===== src/rtl/toggle_hs_rx.sv =====
// toggle_hs_rx: two-phase (toggle) handshake receiver feeding a show-ahead FIFO with valid/ready output.
// Optional `TOGGLE_RX_EVT_CNT_EN adds a saturating 16-bit accepted-word counter (evt_cnt).
module toggle_hs_rx #(
    parameter int DW    = 8,
    parameter int DEPTH = 4,
    parameter int SYNC  = 2
) (
    input  logic                     clk,
    input  logic                     rst,
    input  logic                     req_t,
    input  logic [DW-1:0]            req_data,
    output logic                     ack_t,
    output logic [DW-1:0]            out_data,
    output logic                     out_valid,
    input  logic                     out_ready,
    output logic                     full,
    output logic [$clog2(DEPTH):0]   count
`ifdef TOGGLE_RX_EVT_CNT_EN
    ,
    output logic [15:0]              evt_cnt
`endif
);
    localparam int AW = $clog2(DEPTH);

    logic [SYNC-1:0] sync_q;
    logic [DW-1:0]   mem [DEPTH];
    logic [AW-1:0]   wr_ptr, rd_ptr;
    logic            req_s, push, pop;

    assign req_s     = sync_q[SYNC-1];
    assign full      = count == DEPTH[AW:0];
    assign out_valid = count != '0;
    assign out_data  = out_valid ? mem[rd_ptr] : '0;
    // push sees full from before the edge, so a same-edge pop never makes room for a push
    assign push      = (req_s != ack_t) && !full;
    assign pop       = out_valid && out_ready;

    always_ff @(posedge clk) begin
        if (!rst) begin
            sync_q <= '0;
            ack_t  <= 1'b0;
            wr_ptr <= '0;
            rd_ptr <= '0;
            count  <= '0;
        end else begin
            sync_q <= {sync_q[SYNC-2:0], req_t};
            if (push) begin
                ack_t  <= ~ack_t;
                wr_ptr <= wr_ptr + 1'b1;
            end
            if (pop) rd_ptr <= rd_ptr + 1'b1;
            count <= (push && !pop) ? count + 1'b1 : (pop && !push) ? count - 1'b1 : count;
        end
    end

    always_ff @(posedge clk) begin
        if (rst && push) mem[wr_ptr] <= req_data;
    end

`ifdef TOGGLE_RX_EVT_CNT_EN
    always_ff @(posedge clk) begin
        if (!rst) evt_cnt <= '0;
        else if (push && evt_cnt != 16'hFFFF) evt_cnt <= evt_cnt + 1'b1;
    end
`endif
endmodule


===== config.mk =====
export PLATFORM = ihp-sg13g2
export DESIGN_NAME = toggle_hs_rx
export DESIGN_NICKNAME = d
export VERILOG_FILES = /design/src/rtl/toggle_hs_rx.sv
export SDC_FILE = /design/constraint.sdc
export NUM_CORES = 1
export LEC_CHECK = 0
export ABC_CLOCK_PERIOD_IN_PS = 1210
export BUFFER_PORTS_ARGS = -buffer_cell sg13g2_buf_2
export CAP_MARGIN = 20
export CORE_UTILIZATION = 45
export CTS_CLUSTER_SIZE = 7
export DETAILED_ROUTE_END_ITERATION = 8
export PLACE_DENSITY_LB_ADDON = 0.08
export RECOVER_POWER = 25
export SKIP_CTS_REPAIR_TIMING = 1
export SLEW_MARGIN = 5
export SYNTH_ARGS = -nofsm -noshare
export SYNTH_HDL_FRONTEND = slang
export SYNTH_SLANG_ARGS = --single-unit

===== constraint.sdc =====
create_clock -name clk -period 1.21 [get_ports clk]
set_input_delay 0.0605 -clock clk [delete_from_list [all_inputs] [get_ports clk]]
set_output_delay 0.0605 -clock clk [all_outputs]
set_load 0.005 [all_outputs]

# Word level (Yosys, flattened, before mapping)
# Memories as Yosys holds them, arrays and structs flattened. A register that Yosys moved wholly into a read port is not among the register bits.
# Index checks and enable logic that the tools add are counted.
# Widths: inputs -> output; s select.
# totals
regBits,10
input_bits,12
mem_bits_rw,32
mem_count,1
word_cells,30
rom_bits,0
output_inout_bits,14
latchBits,0
# op_classes
n_reduce_logical,10
n_mux,7
n_addsub,4
n_mul,0
div_mod_pow,0
n_eq_ne,2
magnitude_cmp,0
n_bitwise,1
shift,0
# mem_list
memory,words,word_bits,rd,rd_clocked_by_memory_dff,wr,line,source
mem,4,8,1,1,1,26,logic [DW-1:0] mem [DEPTH];
# ops
operator,n
$mux 8,1
$mux 3,2
$logic_and 1x1->1,5
$add 2x1->2 const B,2
$mux 2,2
$add 3x1->3 const B,1
$eq 3x3->1 const B,1
$logic_not 1->1,3
$reduce_bool 3->1,1
$sub 3x1->3 const B,1
$mux 1,2
$reduce_bool 2->1,1
$ne 1x1->1,1
$not 1->1,1

# Longest topological paths before layout
# Gate-level depths: netlist (run 1).
# logic_depth
ltp_word,7
ltp_mapped,5
mapped_depth_nobuf,4

# Worst setup path after synthesis (run 1)
# OpenSTA, ideal clock, no wires.
# synth_timing
path_type,register -> register
from,register ack_t
to,memory mem[3][0]
arrival_ns,0.848
slack_ns,0.244
setup_time_ns,0.118
synth_period_minus_slack_ns,0.966
required_time_ns,1.092
path_buffers,1
stages_incl_launch_ff,6
cell_sequence,dfrbpq_1 > xnor2_1 > a21oi_2 > nand4_1 > buf_4 > mux2_1
# synth_via
elab_chain_len,5
# synth_rtl
element,line,source
from (decl),12,"output logic ack_t,"
from (signal assigned),48,ack_t <= ~ack_t;
$ne 1x1->1,35,assign push = (req_s != ack_t) && !full;
$logic_and 1x1->1,35,
$logic_and 1x1->1,57,if (rst && push) mem[wr_ptr] <= req_data;
$mux 1,57,
$mux 1 (not written as such),57,
to (decl),26,
# Every way passes these cells.

==> impl_metrics.env, run 1 <==
export IMPL_die_w_um=125
export IMPL_dr_wl_metal3_mm=2.48
export IMPL_crit_path_end_kind="primary output"
export IMPL_tightest_slew_ns=0.286
export IMPL_ff2ff_path_depth=5
export IMPL_io_pins=26
export IMPL_drv_fanout=0
export IMPL_metal4_wirelength_um=27
export IMPL_fin_area_mm2=0.00442
export IMPL_dp_cells=223
export IMPL_required_ns=1.15
export IMPL_antenna_left=0
export IMPL_hpwl_mm=4.46
export IMPL_clock_sinks=44
export IMPL_grt_overflow=0
export IMPL_worstSetupPathType="reg2out"
export IMPL_clock_latency_ns=0.23
export IMPL_max_freq_mhz=896
export IMPL_rsz0062_at_grt="no"
export IMPL_wire_per_inst_um=24.0
export IMPL_initial_utilization=0.472
export IMPL_routed_wl_mm=5.74
export IMPL_start_kind="register"
export IMPL_tapCellCount=0
export IMPL_cts_root_buf="buf_4"
export IMPL_first_pass_iters=4
export IMPL_grt_pass1_vias=1370
export IMPL_ys_ff_latch=44
export IMPL_total_power_uw=3150
export IMPL_vias=1267
export IMPL_grt_first_pass_wirelength_mm=9.03
export IMPL_avgSynthCellArea_um2=24.6
export IMPL_metal2_length_mm=3.24
export IMPL_synth_cells=150
export IMPL_ys_types=26
export IMPL_drc_errors=0
export IMPL_groute_usage_overall=0.0547
export IMPL_htreeDepth=3
export IMPL_maxCapViolCount=0
export IMPL_layoutNonFillerInstCount=239
export IMPL_globalplace_congestion=0.466
export IMPL_p_leak_uw=0.234
export IMPL_cts_tree="built"
export IMPL_numCtsBuffers=9
export IMPL_antennaDiodeCount=0
export IMPL_skew_ns=0.00398
export IMPL_synth_ff_type="dfrbpq_1"
export IMPL_synth_yosys_seq_area_share=0.585
export IMPL_slew_headroom=0.886
export IMPL_fill_cells=413
export IMPL_antenna_found_initial=0
export IMPL_hold_viol=0
export IMPL_min_path_type="in2reg"
export IMPL_netlist_area_mm2=0.00368
export IMPL_grt_max_degree=9
export IMPL_dr_first_iter_drc_count=48
export IMPL_p_per_area_mw_per_mm2=714
export IMPL_clk_pin_slew_worst_paths_ns=0.04
export IMPL_nets=249
export IMPL_cp_max_fo=8
export IMPL_die_area_mm2=0.0157
export IMPL_placed_area_mm2=0.00424
export IMPL_row_count=23
export IMPL_vdd_drop_max_mv=4.94
export IMPL_areaGrowthSynthToFinish_pct=19.9
export IMPL_fin_crit_ns=1.12
export IMPL_coreArea_mm2=0.00780
export IMPL_cp_arrival_ns=1.06
export IMPL_layout_drive_gt1_share=0.151
export IMPL_fin_tns_setup_ns=0
export IMPL_port_buffers=25
export IMPL_fin_util=0.566
export IMPL_final_cell_mix="dfrbpq_1 (44), tiehi (44), mux2_1 (32)"
export IMPL_yosys_warnings=1
export IMPL_clk_path_buf_depth=2
export IMPL_status="completed"
export IMPL_whs_path_depth=2
export IMPL_die_h_um=125
export IMPL_setup_viol=0
export IMPL_layout_worst_path_cycle_share=0.923
export IMPL_finalMaxSlewViolations=0
export IMPL_vias_per_cell=5.30
==> synthesized netlist by cell type, types with 2 or more instances <==
master / n / area (um^2)
o21ai_1: 4 / 36.3
xnor2_1: 3 / 43.5
mux4_1: 8 / 305
nor2_1: 8 / 58.1
nand2_1: 2 / 14.5
buf_1: 2 / 14.5
inv_1: 4 / 21.8
dfrbpq_1: 44 / 2160
nor3_1: 2 / 18.1
a21oi_1: 3 / 27.2
nand3_1: 5 / 45.4
buf_4: 3 / 43.5
and2_1: 15 / 136
nand3b_1: 2 / 25.4
nor2b_1: 2 / 18.1
mux2_1: 32 / 581
xor2_1: 2 / 29.0
==> worst max-delay path, cell delays in order, from the launching register on <==
cell and delay, ns:
dfrbpq_1 0.17, buf_2 0.21, mux4_1 0.28, and2_1 0.08, buf_2 0.07
==> path summary, 6_finish.rpt <==
check | from | slack, ns | end
setup reg to reg | ack_t$_SDFFE_PN0P_ | 0.11 | mem[3][3]$_DFFE_PP_
setup / recovery | register | 0.09 | out_data[1]
hold / removal | rst | 0.03 | ack_t$_SDFFE_PN0P_
hold reg to reg | sync_q[0]$_SDFF_PN0_ | 0.28 | sync_q[1]$_SDFF_PN0_
==> report_power, final <==
group          total, uW  internal [uW]  switching, uW
registers           2260           2200           59.1
logic                290            191           99.6
clock network        601            283            317
total               3150           2680            476
==> flip-flops by register name, summed over array words and instances (netlist names), named ones only <==
signal	count
rd_ptr	2
count	3
sync_q	2
ack_t	1
mem	32
wr_ptr	2
==> per-stage QoR <==
step / setup slack (ns) / hold slack, ns
finish: 0.0936 / 0.0319
global route: 0.00127 / 0.0138
CTS: -0.0625 / -0.0249
detailed placement: 0.108 / 0.222
global placement: 0.112 / 0.217
floorplan: 0.244 / 0.147
==> area by class of cell <==
| class | instances | area, um^2 | area share |
|---|---|---|---|
| Clock buffer | 9 | 131 | 0.0296 |
| Clock inverter | 4 | 21.8 | 0.00493 |
| Inverter | 4 | 21.8 | 0.00493 |
| Multi-Input combinational cell | 95 | 1430 | 0.325 |
| Sequential cell | 44 | 2160 | 0.488 |
| Tie cell | 44 | 319 | 0.0723 |
| Timing Repair Buffer | 39 | 334 | 0.0756 |
==> per-layer routing <==
metal   global-route usage  vias up  part of all wire
Metal5                   0        -                 0
Metal4                   0        0            0.0047
Metal3              0.0830       10              0.43
Metal2               0.143      544              0.56
Metal1                   -      713                 -
==> cells by family after synthesis <==
logic type,count (synthesis),synth area share
xor+xnor,5,0.0197
compound gates,9,0.0251
buf+inv,10,0.0241
flops,44,0.585
other cells,1,0.00197
mux,41,0.246
simple gates,40,0.0980
Power figures use the tool's default switching activity.
==> run 2: changes to the inputs <==
CTS_CLUSTER_SIZE = 5   (was 7)
GPL_ROUTABILITY_DRIVEN = 0   (was default)
REMOVE_ABC_BUFFERS = 1   (was default)
==> run 2 against run 1 <==
Against the previous run: via count is 2.0% higher; routed wire length increased by 1.4%; clock skew increased by 0.0016 ns; maximum frequency shrank 1.6%; cell area grew 0.33%; die area did not move; global-route usage up 0.078 points; hold slack gained 0.0088 ns; flip-flop and latch count unchanged; critical path type is now reg2reg; largest cell class unchanged.
==> impl_metrics.env, run 2 (synthesis gave the netlist of run 1 again) <==
export IMPL_fin_util=0.568
export IMPL_status="completed"
export IMPL_skew_ns=0.00561
export IMPL_initial_utilization=0.472
export IMPL_fill_cells=424
export IMPL_die_h_um=125
export IMPL_antenna_left=0
export IMPL_required_ns=1.32
export IMPL_rrSetupSlack_ns=0.08
export IMPL_layout_worst_path_cycle_share=0.937
export IMPL_vdd_drop_max_mv=5.59
export IMPL_drc_errors=0
export IMPL_critical_path_slowest_cell="dfrbpq_1"
export IMPL_start_kind="register"
export IMPL_crit_path_end_kind="register"
export IMPL_min_path_type="in2reg"
export IMPL_fin_tns_setup_ns=0
export IMPL_wire_per_inst_um=24.3
export IMPL_grt_pass1_vias=1402
export IMPL_htreeDepth=3
export IMPL_p_leak_uw=0.232
export IMPL_hold_viol=0
export IMPL_antenna_found_initial=0
export IMPL_worst_slack_ns=0.0759
export IMPL_first_pass_iters=4
export IMPL_cp_arrival_ns=1.24
export IMPL_grt_overflow=0
export IMPL_slew_headroom=0.887
export IMPL_r2r_end="mem[3][7]$_DFFE_PP_"
export IMPL_hpwl_mm=4.43
export IMPL_ff2ff_path_depth=5
export IMPL_routed_wl_mm=5.82
export IMPL_worst_path_buf_inv=1
export IMPL_cts_tree="built"
export IMPL_drv_fanout=0
export IMPL_groute_usage_overall=0.0555
export IMPL_worstHoldStart="req_data[4]"
export IMPL_cp_max_fo=8
export IMPL_nets=250
export IMPL_max_freq_mhz=882
export IMPL_clock_latency_ns=0.23
export IMPL_largest_reg_flops=32
export IMPL_cp_top_family="flip-flops"
export IMPL_vias=1292
export IMPL_clk_pin_slew_worst_paths_ns=0.05
export IMPL_fin_area_mm2=0.00443
export IMPL_finalMaxSlewViolations=0
export IMPL_areaGrowthSynthToFinish_pct=20.3
export IMPL_maxCapViolCount=0
export IMPL_die_area_mm2=0.0157
export IMPL_register_area_mm2=0.00216
export IMPL_io_pins=26
export IMPL_numCtsBuffers=9
export IMPL_path_cells="xnor2_1 -> a21oi_2 -> nand4_1 -> buf_4 -> mux2_1"
export IMPL_max_stage_delay_ns=0.21
export IMPL_cts_root_buf="buf_4"
export IMPL_dr_first_iter_drc_count=76
export IMPL_antennaDiodeCount=0
export IMPL_port_buffers=25
export IMPL_setup_viol=0
export IMPL_placed_area_mm2=0.00424
export IMPL_coreArea_mm2=0.00780
export IMPL_largestRegisters="mem x32, count x3"
export IMPL_final_cell_mix="dfrbpq_1 (44), tiehi (44), mux2_1 (32)"
export IMPL_tapCellCount=0
export IMPL_die_w_um=125
export IMPL_vias_per_cell=5.38
export IMPL_pre_cts_slack_ns=0.0252
export IMPL_p_per_area_mw_per_mm2=715
export IMPL_tightest_slew_ns=0.283
export IMPL_layout_drive_gt1_share=0.154
export IMPL_clock_sinks=44
export IMPL_clk_path_buf_depth=2
export IMPL_grt_max_degree=9
export IMPL_top_register="mem"
export IMPL_holdPathEnd="mem[2][4]$_DFFE_PP_"
export IMPL_row_count=23
export IMPL_multiInputGateArea_mm2=0.00143
export IMPL_whs_path_depth=2
export IMPL_grt_first_pass_wirelength_mm=9.37
export IMPL_worstSetupPathType="reg2reg"
export IMPL_r2r_start="ack_t$_SDFFE_PN0P_"
export IMPL_fin_crit_ns=1.13
## run 2: worst max-delay path by stage
stage,startpoint,endpoint,slack [ns],cells after the start
final,ack_t$_SDFFE_PN0P_,mem[3][7]$_DFFE_PP_,0.08,5
after global routing,ack_t$_SDFFE_PN0P_,mem[3][7]$_DFFE_PP_,-0.0002,5
after global placement,ack_t$_SDFFE_PN0P_,mem[0][1]$_DFFE_PP_,0.13,5
after detailed placement,ack_t$_SDFFE_PN0P_,mem[3][7]$_DFFE_PP_,0.03,5
after CTS,count[0]$_SDFFE_PN0P_,out_data[4],-0.008,5
after floorplan,ack_t$_SDFFE_PN0P_,mem[3][0]$_DFFE_PP_,-0.02,4
## run 2: layout make-up
class                      instances  share of cell area
sequential                        44               0.486
multi-input combinational         95               0.324
timing repair buffer              40              0.0786
tie                               44              0.0721
clock buffer                       9              0.0295
clock inverter                     4             0.00491
inverter                           4             0.00491
## run 2: metal layers
metal / routed length (um) / track usage / part of all wire
Metal2: 3200 / 0.148 / 0.55
Metal4: 149 / 0.000909 / 0.026
Metal5: 0 / 0 / 0
Metal3: 2470 / 0.0814 / 0.42
## run 2: power breakdown
part / total, uW / switching (uW) / internal, uW
registers: 2270 / 66.3 / 2200
logic: 291 / 101 / 190
clock network: 608 / 325 / 283
total: 3170 / 491 / 2680
## run 2: through the flow
step | total power [uW] | hold slack (ns) | cells
finish | 3170 | 0.0407 | 240
global route | 3290 | 0.0323 | 240
CTS | 3190 | -0.0224 | 236
detailed placement | 2580 | 0.219 | 223
global placement | 2570 | 0.218 | 223
floorplan | 2490 | 0.147 | 187
==> run 3: changes to the inputs <==
BUFFER_PORTS_ARGS = -buffer_cell sg13g2_buf_4   (was -buffer_cell sg13g2_buf_2)
CORE_MARGIN = 24   (was default)
CTS_BUF_LIST = sg13g2_buf_8   (was default)
==> run 3 against run 2 <==
Against the previous run: worst setup slack gained 0.024 ns; critical path depth is the same; register-to-register slack gained 0.02 ns; critical path type unchanged; critical endpoint is now mem[3][6]$_DFFE_PP_.
==> impl_metrics.env, run 3 (synthesis gave the netlist of run 1 again) <==
export IMPL_hpwl_mm=4.50
export IMPL_coreArea_mm2=0.00785
export IMPL_fin_crit_ns=1.11
export IMPL_status="completed"
export IMPL_tightest_slew_ns=0.291
export IMPL_maxCapViolCount=0
export IMPL_first_pass_iters=4
export IMPL_areaGrowthSynthToFinish_pct=24.9
export IMPL_vias=1258
export IMPL_vias_per_cell=5.35
export IMPL_max_freq_mhz=901
export IMPL_final_cell_mix="dfrbpq_1 (44), tiehi (44), mux2_1 (32)"
export IMPL_cts_root_buf="buf_8"
export IMPL_worst_slack_ns=0.0996
export IMPL_r2r_start="ack_t$_SDFFE_PN0P_"
export IMPL_nets=245
export IMPL_grt_max_degree=9
export IMPL_fin_util=0.586
export IMPL_dr_first_iter_drc_count=70
export IMPL_die_area_mm2=0.0192
export IMPL_clock_sinks=44
export IMPL_antenna_found_initial=0
export IMPL_layout_drive_gt1_share=0.153
export IMPL_htreeDepth=3
export IMPL_hold_viol=0
export IMPL_cts_tree="built"
export IMPL_clk_path_buf_depth=2
export IMPL_largestRegisters="mem x32, count x3"
export IMPL_antennaDiodeCount=0
export IMPL_worstSetupPathType="reg2reg"
export IMPL_pre_cts_slack_ns=0.0748
export IMPL_vdd_drop_max_mv=6.99
export IMPL_required_ns=1.26
export IMPL_clk_pin_slew_worst_paths_ns=0.03
export IMPL_antenna_left=0
export IMPL_initial_utilization=0.469
export IMPL_cp_arrival_ns=1.16
export IMPL_setup_viol=0
export IMPL_wire_per_inst_um=24.8
export IMPL_numCtsBuffers=9
export IMPL_cp_max_fo=8
export IMPL_grt_pass1_vias=1409
export IMPL_ff2ff_path_depth=5
export IMPL_crit_path_end_kind="register"
export IMPL_finalMaxSlewViolations=0
export IMPL_top_register="mem"
export IMPL_rrSetupSlack_ns=0.1
export IMPL_skew_ns=0.00168
export IMPL_slew_headroom=0.884
export IMPL_placed_area_mm2=0.00436
export IMPL_min_path_type="in2reg"
export IMPL_metal2_length_mm=3.20
export IMPL_p_per_area_mw_per_mm2=759
export IMPL_die_w_um=138
export IMPL_start_kind="register"
export IMPL_port_buffers=25
export IMPL_io_pins=26
export IMPL_drv_fanout=0
export IMPL_clock_latency_ns=0.17
export IMPL_whs_path_depth=2
export IMPL_rsz0062_at_grt="no"
export IMPL_layout_worst_path_cycle_share=0.918
export IMPL_grt_overflow=0
export IMPL_worstHoldStart="req_t"
export IMPL_tapCellCount=0
export IMPL_row_count=23
export IMPL_die_h_um=138
export IMPL_p_leak_uw=0.230
export IMPL_r2r_end="mem[3][6]$_DFFE_PP_"
export IMPL_layoutNonFillerInstCount=235
export IMPL_drc_errors=0
export IMPL_largest_reg_flops=32
export IMPL_dr_wl_metal3_mm=2.60
export IMPL_groute_usage_overall=0.0448
export IMPL_dp_cells=221
export IMPL_metal4_wirelength_um=31
export IMPL_fin_area_mm2=0.00460
export IMPL_routed_wl_mm=5.84
export IMPL_grt_first_pass_wirelength_mm=9.31
export IMPL_holdPathEnd="sync_q[0]$_SDFF_PN0_"
## run 3: cell count changes in the layout (fill, tap and decap cells not counted)
cell	change
dlygate4sd3_1	-1
buf_1	-8
buf_8	+9
dlygate4sd2_1	+5
buf_2	-19
buf_4	+9
## run 3: worst max-delay path by stage
stage / startpoint / end / slack (ns) / cells past startpoint
floorplan: ack_t$_SDFFE_PN0P_ / mem[3][0]$_DFFE_PP_ / -0.02 / 4
global placement: ack_t$_SDFFE_PN0P_ / mem[3][7]$_DFFE_PP_ / 0.12 / 5
detailed placement: ack_t$_SDFFE_PN0P_ / mem[1][7]$_DFFE_PP_ / 0.07 / 5
CTS: count[0]$_SDFFE_PN0P_ / out_data[1] / -0.008 / 5
global route: ack_t$_SDFFE_PN0P_ / mem[3][6]$_DFFE_PP_ / 0.01 / 5
finish: ack_t$_SDFFE_PN0P_ / mem[3][6]$_DFFE_PP_ / 0.1 / 5
## run 3: final cells by class
class / instances / area, um^2
fillers: 409 / 3250
flip-flops and latches: 44 / 2160
multi-input cells: 95 / 1430
repair buffers: 35 / 435
tie cells: 44 / 319
clock buffers: 9 / 212
clock inverters: 4 / 21.8
inverters: 4 / 21.8
## run 3: power breakdown
part	switching [uW]	total [uW]	internal [uW]
registers	63.6	2280	2210
clock network	363	919	556
logic	95.4	297	201
total	522	3490	2970
## run 3: layer usage
layer,global-route usage,share of wire,vias up
Metal5,0,0,-
Metal4,0,0.0053,0
Metal3,0.0732,0.45,6
Metal2,0.110,0.55,551
Metal1,-,-,701
## run 3: stage by stage
stage               setup TNS (ns)  hold slack [ns]  total power [uW]
floorplan                   -0.159            0.147              2490
global placement                 0            0.219              2580
detailed placement               0            0.220              2590
CTS                        -0.0116           0.0351              3520
global route                     0           0.0285              3620
finish                           0           0.0417              3490
## run 3: worst max-delay path, stage by stage (launching register included)
cell      delay [ns]
dfrbpq_1        0.20
xnor2_1         0.15
a21oi_2         0.15
nand4_1         0.14
buf_2           0.18
mux2_1          0.16
